$ cat config.mk
export PLATFORM = asap7
export DESIGN_NAME = tpu_job_scheduler
export DESIGN_NICKNAME = d
export VERILOG_FILES = /design/src/rtl/tpu_job_scheduler.sv
export SDC_FILE = /design/constraint.sdc
export NUM_CORES = 1
export LEC_CHECK = 0
export ABC_AREA = 1
export BUFFER_PORTS_ARGS = -buffer_cell BUFx2_ASAP7_75t_R
export CORE_AREA = 1 1 5.1 5.3
export CORNER = TC
export CTS_CLUSTER_SIZE = 24
export DETAILED_ROUTE_END_ITERATION = 6
export DIE_AREA = 0 0 6.1 6.3
export PLACE_DENSITY_LB_ADDON = 0.15
export SETUP_SLACK_MARGIN = 15.0
export SLEW_MARGIN = 15
export SYNTH_ARGS = -nofsm -noshare
export SYNTH_HDL_FRONTEND = slang
export SYNTH_SLANG_ARGS = --single-unit
$ cat constraint.sdc
# times in ps, capacitances in fF
create_clock -name clk -period 264 [get_ports clk]
set_input_delay 79.2 -clock clk [delete_from_list [all_inputs] [get_ports clk]]
set_output_delay 79.2 -clock clk [all_outputs]
set_load 5 [all_outputs]
$ cat src/rtl/tpu_job_scheduler.sv
// Round-robin job scheduler sharing one TPU core between NUM_REQ requesters.
// Optional WAIT_DONE watchdog with ABORT state: define TPU_SCHED_TIMEOUT_EN.
module tpu_job_scheduler #(
  parameter int unsigned NUM_REQ        = 2,
  parameter int unsigned matrixSize     = 8,
  parameter int unsigned TIMEOUT_CYCLES = 4096,
  localparam int unsigned ID_W          = $clog2(NUM_REQ),
  localparam int unsigned ROW_W         = $clog2(matrixSize)
) (
  input  logic               clk,
  input  logic               reset,
  input  logic [NUM_REQ-1:0] req_valid,
  output logic [NUM_REQ-1:0] req_ready,
  output logic [ID_W-1:0]    grant_id,
  output logic               busy,
  output logic               tpu_start,
  input  logic               tpu_done,
  output logic               rsp_valid,
  input  logic               rsp_ready,
  output logic [ROW_W-1:0]   rsp_row_idx,
  output logic [ID_W-1:0]    rsp_id,
  output logic               rsp_last,
  output logic               timeout_err
);

`ifdef TPU_SCHED_TIMEOUT_EN
  typedef enum logic [2:0] {IDLE, START, WAIT_DONE, DRAIN, ABORT} state_t;
  localparam int unsigned TO_W = $clog2(TIMEOUT_CYCLES + 1);
  logic [TO_W-1:0] to_cnt;
  logic            to_hit;
`else
  typedef enum logic [1:0] {IDLE, START, WAIT_DONE, DRAIN} state_t;
`endif

  state_t           state, next_state;
  logic [ID_W-1:0]  last_grant;
  logic [ID_W-1:0]  winner;
  logic [ID_W-1:0]  idx;
  logic             found;
  logic [ROW_W-1:0] row;
  logic             accept;
  logic             beat;

  // Round-robin pick: first valid requester after last_grant, wrapping.
  always_comb begin
    winner = last_grant;
    found  = 1'b0;
    idx    = '0;
    for (int k = 1; k <= NUM_REQ; k++) begin
      idx = ID_W'((32'(last_grant) + 32'(k)) % NUM_REQ);
      if (!found && req_valid[idx]) begin
        winner = idx;
        found  = 1'b1;
      end
    end
  end

  always_ff @(posedge clk or posedge reset) begin
    if (reset) state <= IDLE;
    else       state <= next_state;
  end

  always_comb begin
    next_state = state;
    req_ready  = '0;
    busy       = (state != IDLE);
    tpu_start  = 1'b0;
    rsp_valid  = 1'b0;
    rsp_last   = 1'b0;
    case (state)
      IDLE: begin
        if (found) begin
          req_ready  = NUM_REQ'(1) << winner;
          next_state = START;
        end
      end
      START: begin
        tpu_start  = 1'b1;
        next_state = WAIT_DONE;
      end
      WAIT_DONE: begin
        if (tpu_done) next_state = DRAIN;
`ifdef TPU_SCHED_TIMEOUT_EN
        else if (to_hit) next_state = ABORT;
`endif
      end
      DRAIN: begin
        rsp_valid = 1'b1;
        rsp_last  = (row == ROW_W'(matrixSize - 1));
        if (rsp_ready && rsp_last) next_state = IDLE;
      end
`ifdef TPU_SCHED_TIMEOUT_EN
      ABORT: next_state = IDLE;
`endif
      default: next_state = IDLE;
    endcase
  end

  assign accept      = (state == IDLE) && found;
  assign beat        = rsp_valid && rsp_ready;
  assign rsp_row_idx = row;
  assign rsp_id      = grant_id;

  // Grant ownership, fairness pointer and result row counter.
  always_ff @(posedge clk or posedge reset) begin
    if (reset) begin
      grant_id   <= '0;
      last_grant <= ID_W'(NUM_REQ - 1);
      row        <= '0;
    end else begin
      if (accept) grant_id <= winner;
      if (state == WAIT_DONE && tpu_done) row <= '0;
      else if (beat && !rsp_last)         row <= row + ROW_W'(1);
      if (beat && rsp_last) last_grant <= grant_id;
`ifdef TPU_SCHED_TIMEOUT_EN
      if (state == ABORT) last_grant <= grant_id;
`endif
    end
  end

`ifdef TPU_SCHED_TIMEOUT_EN
  assign to_hit = (to_cnt == TO_W'(TIMEOUT_CYCLES - 1));

  // Watchdog counts WAIT_DONE cycles; error is sticky until the next accept.
  always_ff @(posedge clk or posedge reset) begin
    if (reset) begin
      to_cnt      <= '0;
      timeout_err <= 1'b0;
    end else begin
      if (state == WAIT_DONE) to_cnt <= to_cnt + TO_W'(1);
      else                    to_cnt <= '0;
      if (accept)              timeout_err <= 1'b0;
      else if (state == ABORT) timeout_err <= 1'b1;
    end
  end
`else
  logic unused_timeout;
  assign unused_timeout = |TIMEOUT_CYCLES;
  assign timeout_err    = 1'b0;
`endif

endmodule

After elaboration in Yosys (flattened, before gate mapping)
Cells that the tools add are included.
{ "classes": {"add_sub_neg": 3, "magnitude_cmp": 2, "n_eq_ne": 7, "n_shift": 1, "muxes": 19, "reduce_logical": 13} }
{ "op_table": {"columns": ["cell", "count"], "rows": [
  ["1-bit two-way mux", 11],
  ["2-bit two-way mux", 5],
  ["2-bit one-hot mux with 4 select lines", 1],
  ["1-bit logical AND", 7],
  ["3-bit two-way mux", 2],
  ["2-bit inequality test (second input constant)", 3],
  ["2-bit equality test (second input constant)", 2],
  ["1-bit by 2-bit < comparator with 1-bit output (second input constant)", 2],
  ["2-bit nonzero test", 2],
  ["3-bit by 1-bit adder with 3-bit output (second input constant)", 1],
  ["3-bit equality test (second input constant)", 1],
  ["3-bit AND reduction", 1],
  ["1-bit adder (second input constant)", 2],
  ["2-bit by 1-bit equality test with 1-bit output (second input constant)", 1],
  ["1-bit zero test", 2],
  ["2-bit zero test", 1],
  ["1-bit by 1-bit << shifter with 2-bit output (first input constant)", 1]
]} }
{ "word_totals": {"ff_bits": 7, "in_bits": 6, "output_inout_bits": 12, "word_cells": 49} }

Depth between registers and ports, before layout
Gate-level depths: netlist of the first run.
{ "logic_depth": {"depth_word": 10, "ltp_mapped": 6, "ltp_nobuf": 5} }

Worst setup path before layout of the first run
Ideal clock, no wire load.
{ "synth_path": {"path_kind": "flip-flop to output port", "from": "reg state[1]", "to": "out req_ready[0]", "t_arrival_ps": 173.3, "required_time_ps": 184.8, "setup_slack_ps": 11.5, "path_stages_with_launch": 4, "n_path_buf": 1, "cell_sequence": "DFFASRHQNx1 -> AND2x4 -> OA211x2 -> BUFx6f"} }
{ "synth_between": {"elab_chain_len": 2} }
{ "synth_lines": {"columns": ["element", "line", "rtl"], "rows": [
  ["from (decl)", "35", "state_t state, next_state;"],
  ["from (signal assigned)", "60", "else state <= next_state;"],
  ["2-bit zero test", "70", "case (state)"],
  ["2-bit two-way mux", "70", null],
  ["to (decl)", "13", "output logic [NUM_REQ-1:0] req_ready,"]
]} }
Every way passes these cells.

Final worst setup path of the first run
{ "layout_path": {"from": "reg state[0]", "to": "out req_ready[0]"} }
The elaborated chain is that of the path after synthesis.

==> results.txt, run 1 <==
The synthesis-to-layout area growth was 53.0%; the maximum clock frequency was 3.64 GHz. Data on the critical path arrives at its endpoint at 195 ps. The logs give 3 for the number of buffers added by the clock tree synthesis step and 154 um for the routed wire length. The floorplan row count came out at 15. STA classifies the critical path startpoint as a flip-flop. For the pin with the worst max-slew slack, the measured transition is 68.0 ps.

The die is 6.30 um tall. Kind of critical path: reg -> out. The synthesized design contains 7 register bits. The fraction of synthesized cell area taken by the top area cell type works out to 0.340. 0 antenna diodes ended up in the layout.

The final period demand of the worst path is 274 ps, and the number of placed I/O pins is 18. Timing analysis after detailed placement gives a worst setup slack of 9.87 ps. The tools report the initial standard-cell utilization of the core as 0.476.

TritonCTS built the clock tree. The most used flip-flop cell after synthesis is DFFASRHQNx1_ASAP7_75t_R. The tools report the setup TNS as -34.6 ps. Detailed placement finished with a half-perimeter wire length of 111 um.

The critical path goes through AND2x4 > OA211x2 > BUFx6f. Proportion of synthesized flip-flops having asynchronous set or reset: 1.00. The post-route cell area is 12.0 um^2, and the overall power after layout is 0.332 mW. The longest clock path from root to sink contains 2 buffers. For the count of vias placed by the detailed router, the log shows 615.

The commonest cells after synthesis are INVx1_ASAP7_75t_R, NOR2x1_ASAP7_75t_R, DFFASRHQNx1_ASAP7_75t_R, NAND2x1_ASAP7_75t_R, AO21x1_ASAP7_75t_R. The tree is rooted in a BUFx2_ASAP7_75t_R. The number of remaining DRC errors is 0, and the die extent in x is 6.10 um. The fraction of final layout cells sized beyond drive strength 1 works out to 0.471. Cell type contributing the most total cell area after synthesis: DFFASRHQNx1_ASAP7_75t_R. The run gives 0 as the hold violation count in the final report. The critical path buffer and inverter count is 1, and the worst-case headroom to the max-slew limit is 0.788. The largest individual stage delay along the critical path comes from the cell DFFASRHQNx1_ASAP7_75t_R. In this run, placement finished with an instance count of 117. The logs give 0.0549 for the overall global routing resource usage and 66 for the count of mapped cells out of synthesis. The run gives 38.4 um^2 as the area of the die. On the final layout, the worst clock skew is 2.48 ps. Worst slack on hold paths: 52.7 ps. The number of synthesis warnings was 1. The share of the core filled with cells came out at 0.729.

The later pin in the worst-skew pair is clocked with a latency of 38 ps. The H-tree depth is 1. Summing every instance area after synthesis gives 7.82 um^2.

The synthesized netlist contains 21 unique library cells. The kind of cell with the highest combined delay along the critical path is flip-flops. The post-route clock period utilization was 1.04; the power per cell area was 27,800 mW/mm^2. The delay of the slowest critical-path stage is 68 ps. The via density per instance is 4.66, and the number of global-route vias before repair is 634.

The max-cap violation count was 0. The number of input and output port buffers inserted is 16. The tools report the area of placed instances as 9.94 um^2. The least setup slack across all paths after layout came out at -10.5 ps. The total overflow left after global routing is 0. The final reports fail on setup timing. The first global-routing pass estimated 259 um of wire. The detailed router finished its first iteration with 5 violations.

The final layout contains 109 nets. Critical path capture point type: a primary output. The number of routed nets with antenna violations was 0; the clock input transition at the sequential cells of the worst setup and hold paths was 16 ps.

The first detailed-routing pass took 2 iterations. Across the VDD grid, the largest voltage drop is 6460 uV. The core footprint is 16.4 um^2. The clock sink count is 7, and the maximum fanout encountered on the critical timing path is 3. Dividing the detail-routed wire length by the instance count gives 1.17 um. Sorting the synthesized cells by area gives the leading types as DFFASRHQNx1_ASAP7_75t_R, NOR2x1_ASAP7_75t_R, NAND2x1_ASAP7_75t_R. For the number of max-slew violations in the final report, the log shows 0. Setup repair after global routing could not meet its margin everywhere. The run finished, with violations left.

The average size of a mapped cell was 0.118 um^2. In this run the worst hold path is classified as in -> async. Setup violations remaining at the end of the flow were counted as 5. At the worst endpoint, the required time is 185 ps. By instance count, the leading cell after synthesis is INVx1_ASAP7_75t_R.

The run gives 0.340 as the sequential element share of the synthesized area. Entering global routing, the biggest net connects 8 pins. The leakage power came out at 9.72 nW.

The run gives 132 as the non-filler instance count after layout. The global placement routability congestion was 0.482.
-- kinds of logic after synthesis --
group / count (synthesis) / synth area share
AO/OA/AOI/OAI: 11 / 0.146
other: 2 / 0.0112
flip-flops: 7 / 0.340
AND/OR/NAND/NOR: 27 / 0.360
buffers and inverters: 19 / 0.144
-- layout by cell type, fill, tap and decap left out, drive strengths merged --
cell        n
OR3         1
NAND2       8
TIELO       1
AND3        1
INV        15
AND2        3
TIEHI       7
BUF        34
NOR2       11
NAND3       1
AOI21       2
OA211       2
OAI21       2
NOR3        2
DFFASRHQN   7
AO21        5
-- registers in the layout, summed over array words and instances, names as in the netlist --
register and count:
grant_id 1, rsp_row_idx 3, last_grant 1, state 2
-- cell type report --
class / instances / area, um^2
Clock buffer: 4 / 0.292
Fill cell: 102 / 4.45
Sequential cell: 7 / 2.65
Tap cell: 30 / 0.875
Timing Repair Buffer: 30 / 3.00
Multi-Input combinational cell: 38 / 4.07
Inverter: 15 / 0.714
Tie cell: 8 / 0.350
-- worst register-to-register path: stages, from the launching register on --
cell and delay [ps]:
DFFASRHQNx1_ASAP7_75t_R 68, BUFx6f_ASAP7_75t_R 27, BUFx12f_ASAP7_75t_R 19, BUFx3_ASAP7_75t_R 20
AND3x1_ASAP7_75t_R 23, INVx1_ASAP7_75t_R 17, OAI21x1_ASAP7_75t_R 14, NOR2x1_ASAP7_75t_R 11
-- what timing repair did --
action / 4_1_cts / 5_1_grt
cloned: 0 / 0
resized for setup: 18 / 5
endpoints found under the setup margin: 7 / 7
hold buffers: 0 / 0
setup buffers: 8 / 3
pin swaps: 3 / 3
-- layer usage --
layer	vias to the layer above	share of wire	global-route usage	wire length (um)
M4	13	0.065	0.0298	10
M6	0	0	0	0
M3	25	0.49	0.101	75
M1	258	-	-	-
M7	-	0	0	0
M5	0	0.058	0.0359	9
M2	319	0.38	0.105	59
-- where the power goes --
group / switching, mW / internal [mW]
registers: 0.0116 / 0.0522
logic: 0.125 / 0.116
clock network: 0.0120 / 0.0152
total: 0.149 / 0.184
-- worst paths after layout --
| kind | startpoint | end | slack (ps) | cells after the start |
|---|---|---|---|---|
| hold / removal | reset | grant_id$_DFFE_PP0P_ | 53 | 2 |
| setup / recovery | state[0]$_DFFE_PP0P_ | req_ready[0] | -10 | 3 |
| max in group asynchronous | reset | last_grant$_DFFE_PP1P_ | 172 | 2 |
| min in group clk | grant_id$_DFFE_PP0P_ | last_grant$_DFFE_PP1P_ | 75 | 2 |
| setup reg to reg | state[0]$_DFFE_PP0P_ | rsp_row_idx[1]$_DFFE_PP0P_ | 46 | 7 |
| hold reg to reg | grant_id$_DFFE_PP0P_ | last_grant$_DFFE_PP1P_ | 75 | 2 |
(Power assumes the default switching activity.)
==> run 2, diff against run 1 <==
TNS_END_PERCENT = 5   (was unset)
==> run 2 against run 1 <==
The run still ends with setup timing unresolved. Setup slack improved by 0.22 ps. Utilization fell by 2.6 points. Global-route usage fell by 0.17 points. Critical path type unchanged. Critical path depth did not move. Critical endpoint unchanged. Count of clock-buffer cells in the layout did not move. Worst hold slack got worse by 0.19 ps. Cell count fell by 2.3%. Total power fell by 5.7%. Cell area fell by 3.5%. Combinational power fell by 8%.
==> results.txt, run 2 (same netlist as run 1, synthesis figures left out) <==
The run finished, with violations left. The final reports fail on setup timing. After the last flow step, the layout net total stands at 106.

The floorplan step set the die height to 6.30 um. Detailed routing placed a total of 10 um of wire on M4. The run gives 0.703 as the share of the core filled with cells.

The placed instances occupy a cell area of 9.94 um^2. The number of placed I/O pins came out at 18. Class of the tightest hold or removal check: in -> async.

STA classifies the critical path startpoint as a flip-flop. For the number of buffers added by the clock tree synthesis step, the log shows 3. The library cell used most frequently in the layout, excluding fill and tap cells, is BUFx2_ASAP7_75t_R. For this block, the initial DRC count from the detailed router was 0. The fraction of final layout cells sized beyond drive strength 1 works out to 0.455.

For the least setup slack across all paths after layout, the log shows -10.2 ps. The final layout contains routed wiring with a total length of 145 um. The floorplan has 15 rows.

Traced cell by cell, the critical path runs through AND2x4 > OA211x2 > BUFx6f. The tools report the number of max-slew violations in the final report as 0. For the maximum clock frequency, the log shows 3.65 GHz. The tools report the overall global routing resource usage as 0.0532. The post-route clock period utilization came out at 1.04. Power comes to 0.313 mW. Detailed placement finished with a half-perimeter wire length of 111 um. The logs give 0 for the number of remaining DRC errors and 0 for the number of routed nets with antenna violations. The die covers 38.4 um^2.

The top cell types in the final layout, fill and taps aside, are BUFx2_ASAP7_75t_R, BUFx3_ASAP7_75t_R, INVx1_ASAP7_75t_R. The routed layout has 624 vias. After detailed routing, the number of vias per cell comes to 4.84.

The run gives 9.06 nW as the leakage power. For this run, the slowest stage of the critical path takes 67 ps. For the worst-case headroom to the max-slew limit, the log shows 0.791.

Setup repair after global routing could not meet its margin everywhere. The worst-case IR drop observed on VDD is 6530 uV. The library cell used as clock root buffer was BUFx2_ASAP7_75t_R. The critical path is of the reg -> out type.

For the hold violation count in the final report, the log shows 0. The tools report the initial standard-cell utilization of the core as 0.476. For the pin with the worst max-slew slack, the measured transition is 67.0 ps. The final period demand of the worst path was 274 ps; the wire length on M2 was 56 um.

The post-route cell area was 11.5 um^2; the die extent in x was 6.10 um. Data on the critical path arrives at its endpoint at 195 ps. Entering global routing, the biggest net connects 8 pins. At the worst endpoint, the required time is 185 ps. Number of global-route vias before repair: 621. At the end of routability-driven placement, the weighted congestion stood at 0.482. Slowest cell on the critical path: DFFASRHQNx1_ASAP7_75t_R.

The clock latency reported for the late side of the worst-skew pair is 38 ps, and the final global-route overflow total is 0. Tracing the worst setup path back leads to its startpoint at state[0]$_DFFE_PP0P_. The clock net in this run drives a total of 7 sinks.

The number of input and output port buffers inserted came out at 16. The flip-flop count of the largest register, all copies and words added came out at 3. In the final timing run, aggregate negative setup slack is -32.7 ps.

0 antenna diodes ended up in the layout. The first-pass detailed-route iteration total was 1; the global-route wire length before repair was 250 um. The core region is 16.4 um^2. H-tree depth: 1.

On the final layout, the worst clock skew is 2.35 ps. Dividing the detail-routed wire length by the instance count gives 1.12 um. Including well taps, the total number of placed cells is 117. The area growth from synthesis to layout is 47.6%. The run gives 0 as the max-cap violation count.

The clock input transition at the sequential cells of the worst setup and hold paths was 16 ps; the power per cell area was 27,200 mW/mm^2. The clock passes through at most 2 buffers. Timing analysis after detailed placement gives a worst setup slack of 9.87 ps. Along the worst path, the maximum fanout reaches 3. STA classifies the critical path endpoint as a primary output. The run gives 52.6 ps as the worst slack on hold paths. For the non-filler instance count after layout, the log shows 129. TritonCTS built the clock tree.

For the M3 layer wire length in the routed design, the log shows 67 um. The origin of the critical flop-to-flop path was state[0]$_DFFE_PP0P_. Setup violations remaining at the end of the flow were counted as 5.

For this design, the CTS-stage hold fixing added 0 buffers.
run 2: final cells by class:
type	instances	area, um^2
fill	104	4.87
multi-input combinational	38	4.07
sequential	7	2.65
timing repair buffer	27	2.58
tap	30	0.875
inverter	15	0.714
tie	8	0.350
clock buffer	4	0.292
run 2: critical path: cells and delay by family, from the launching register on:
kind | cells | cell delay (ps)
flops | 1 | 67
compound gates | 1 | 38
simple gates | 1 | 29
buf+inv | 1 | 22
run 2: path summary, 6_finish.rpt:
kind / depth (start not counted) / slack [ps] / endpoint
setup reg to reg: 7 / 45 / rsp_row_idx[1]$_DFFE_PP0P_
min in group clk: 2 / 75 / last_grant$_DFFE_PP1P_
hold reg to reg: 2 / 75 / last_grant$_DFFE_PP1P_
hold / removal: 2 / 53 / grant_id$_DFFE_PP0P_
max in group asynchronous: 2 / 172 / last_grant$_DFFE_PP1P_
setup / recovery: 3 / -10 / req_ready[0]
run 2: report_power, final:
group          switching, mW  internal (mW)  leakage (nW)
combinational          0.121          0.101          7.55
clock                 0.0119         0.0152         0.273
sequential            0.0115         0.0522          1.24
run 2: metal layers:
layer  vias up  part of all wire  track usage
M1         252                 -            -
M2         334              0.39        0.102
M3          25              0.46       0.0960
M4          13             0.069       0.0298
M5           0             0.069       0.0359
M6           0                 0            0
M7           -                 0            0
run 2: timing repair:
action,in CTS,in global routing
endpoints found under the setup margin,7,7
resized for setup,18,2
gates cloned,0,0
setup buffers,7,1
pin swaps,3,3
==> run 3, diff against run 2 <==
SKIP_LAST_GASP = 1   (was unset)
==> run 3 against run 2 <==
The flow still finishes with violations (setup timing). Total power decreased by 3.9%. Register-to-register slack improved by 2 ps. Cell area decreased by 2.5%. Critical path depth unchanged. Clock skew decreased by 0.20 ps. Setup slack improved by 0.20 ps. Sequential share of layout area increased by 0.60 points. Routed wire length decreased by 1.4%. Combinational power decreased by 5%. Worst hold slack improved by 0.11 ps. Count of clock-buffer cells in the layout unchanged. Highest routed layer unchanged.
==> results.txt, run 3 (same netlist as run 1, synthesis figures left out) <==
The detailed router put a total of 53 um of wire on M2. For this design the static power due to leakage is 8.47 nW. Setup violations remaining at the end of the flow were counted as 5. For the maximum clock frequency, the log shows 3.65 GHz.

The fraction of final layout cells sized beyond drive strength 1 came out at 0.424. The run gives 1 as the first-pass detailed-route iteration total. For the final net count, the log shows 106. The class of the tightest hold or removal check is in -> async. No sink is reached through more buffers than the 2 on the longest clock path.

The synthesis-to-layout area growth is 43.8%. The H-tree depth was 1; the count of vias placed by the detailed router was 628. Counting every sink on the clock net gives 7.

The number of placed I/O pins is 18. TritonCTS built the clock tree. Along the worst path, the maximum fanout reaches 3. The number of hold-repair buffers added at the cts stage was 0. The critical path capture point type was a primary output.

In this run the power density over the cells is 26,800 mW/mm^2. The data arrival time at the worst-slack endpoint was 195 ps. The tools report the initial standard-cell utilization of the core as 0.476.

The flow ran to the end, but the final reports show violations. Setup repair after global routing could not meet its margin everywhere. The checks that failed: setup timing. For the final global-route overflow total, the log shows 0.

Entering global routing, the biggest net connects 8 pins. By startpoint and endpoint, the worst setup path is classified as reg -> out. The number of antenna repair diodes was 0. The max-cap violation count was 0; the worst-case headroom to the max-slew limit was 0.792. The hold violation count in the final report is 0.

The M3 layer wire length in the routed design was 67 um. OpenSTA, run right after detailed placement, puts the worst setup slack at 9.87 ps. In the routed layout, each cell is associated on average with a via count of 4.87. Measured along the x axis, the die boundary spans 6.10 um. The design draws 0.301 mW. The floorplan row count is 15, and the post-route clock period utilization is 1.04. The commonest non-fill, non-tap cell in the layout is BUFx2_ASAP7_75t_R.

The depth of the worst register-to-register path works out to 7. The least setup slack across all paths after layout is -10.0 ps. Wires add up to 143 um. The number of max-slew violations in the final report was 0; the mean routed wirelength per cell was 1.11 um. Number of remaining DRC errors: 0. The die covers 38.4 um^2.

The largest clock skew in the final design is 2.15 ps. TritonCTS created 3 clock buffers. The global-route wire length before repair is 247 um. The congestion estimate from routability-driven global placement came to 0.482. The share of the core filled with cells was 0.685.

The non-filler instance count after layout is 129, and the endpoint required time on the critical path is 185 ps. The setup TNS is -40.3 ps, and the overall global routing resource usage is 0.0526. The worst slack on hold paths is 52.7 ps. With fillers left out, the area of the finished cells amounts to 11.2 um^2. The wire-length estimate of the detail-placed layout is 111 um.

The number of global-route vias before repair was 618; the peak supply drop was 5800 uV. The sort of element at the start of the critical path is a flip-flop. The number of placed instances with taps included was 117; the clock latency reported for the late side of the worst-skew pair was 37 ps. The flip-flop count of the largest register, all copies and words added was 3; the final period demand of the worst path was 274 ps. In the layout the commonest cells are BUFx2_ASAP7_75t_R, INVx1_ASAP7_75t_R, BUFx3_ASAP7_75t_R. The tools report the library cell used as clock root buffer as BUFx2_ASAP7_75t_R. The slew at the pin closest to its max-slew limit was 66.6 ps.

The tools report the initial detailed-routing violation count as 0. After clock tree synthesis, the clock-pin slew on the worst setup and hold paths is 16 ps. The run gives 11 um as the M4 layer wire length in the routed design. The placed instances occupy a cell area of 9.94 um^2. The core footprint is 16.4 um^2. From bottom edge to top edge, the die measures 6.30 um. The number of routed nets with antenna violations is 0.

The number of input and output port buffers inserted came out at 16.
==> run 3: cell types whose count changed in the layout (fill, tap and decap cells not counted) <==
cell                delta
BUFx6f_ASAP7_75t_R     -3
NOR2x2_ASAP7_75t_R     -1
INVx1_ASAP7_75t_R      +2
NOR2x1_ASAP7_75t_R     +1
INVx2_ASAP7_75t_R      -2
BUFx2_ASAP7_75t_R      +2
BUFx3_ASAP7_75t_R      +1
==> run 3: per-layer routing <==
| layer | part of all wire | GRT usage | vias to the layer above |
|---|---|---|---|
| M1 | - | - | 252 |
| M2 | 0.37 | 0.100 | 336 |
| M3 | 0.47 | 0.0952 | 27 |
| M4 | 0.077 | 0.0298 | 13 |
| M5 | 0.070 | 0.0359 | 0 |
| M6 | 0 | 0 | 0 |
| M7 | 0 | 0 | - |
==> run 3: what timing repair did <==
item / in CTS / in global routing
endpoints found under the setup margin: 7 / 8
endpoints found under the hold margin: 0 / 0
pin swaps: 3 / 1
gates resized for setup: 9 / 0
setup buffers: 7 / 1
==> run 3: power by group <==
group	internal (mW)	switching, mW
logic	0.0934	0.117
registers	0.0522	0.0115
clock network	0.0152	0.0119
==> run 3: layout make-up <==
type / count / area [um^2]
clock buffers: 4 / 0.292
fillers: 105 / 5.16
inverters: 15 / 0.685
multi-input cells: 38 / 4.01
flip-flops and latches: 7 / 2.65
well taps: 30 / 0.875
tie cells: 8 / 0.350
repair buffers: 27 / 2.38
==> run 3: worst paths after layout <==
kind	startpoint	to	slack, ps
max in group asynchronous	reset	last_grant$_DFFE_PP1P_	172
max reg2reg	state[0]$_DFFE_PP0P_	rsp_row_idx[1]$_DFFE_PP0P_	46
min in group clk	grant_id$_DFFE_PP0P_	last_grant$_DFFE_PP1P_	75
min reg2reg	grant_id$_DFFE_PP0P_	last_grant$_DFFE_PP1P_	75
max	state[0]$_DFFE_PP0P_	req_ready[0]	-10
min	reset	grant_id$_DFFE_PP0P_	53
==> run 3: worst max-delay path, stage by stage (launching register included) <==
cell                     delay, ps
DFFASRHQNx1_ASAP7_75t_R         67
AND2x4_ASAP7_75t_R              27
OA211x2_ASAP7_75t_R             40
BUFx6f_ASAP7_75t_R              22
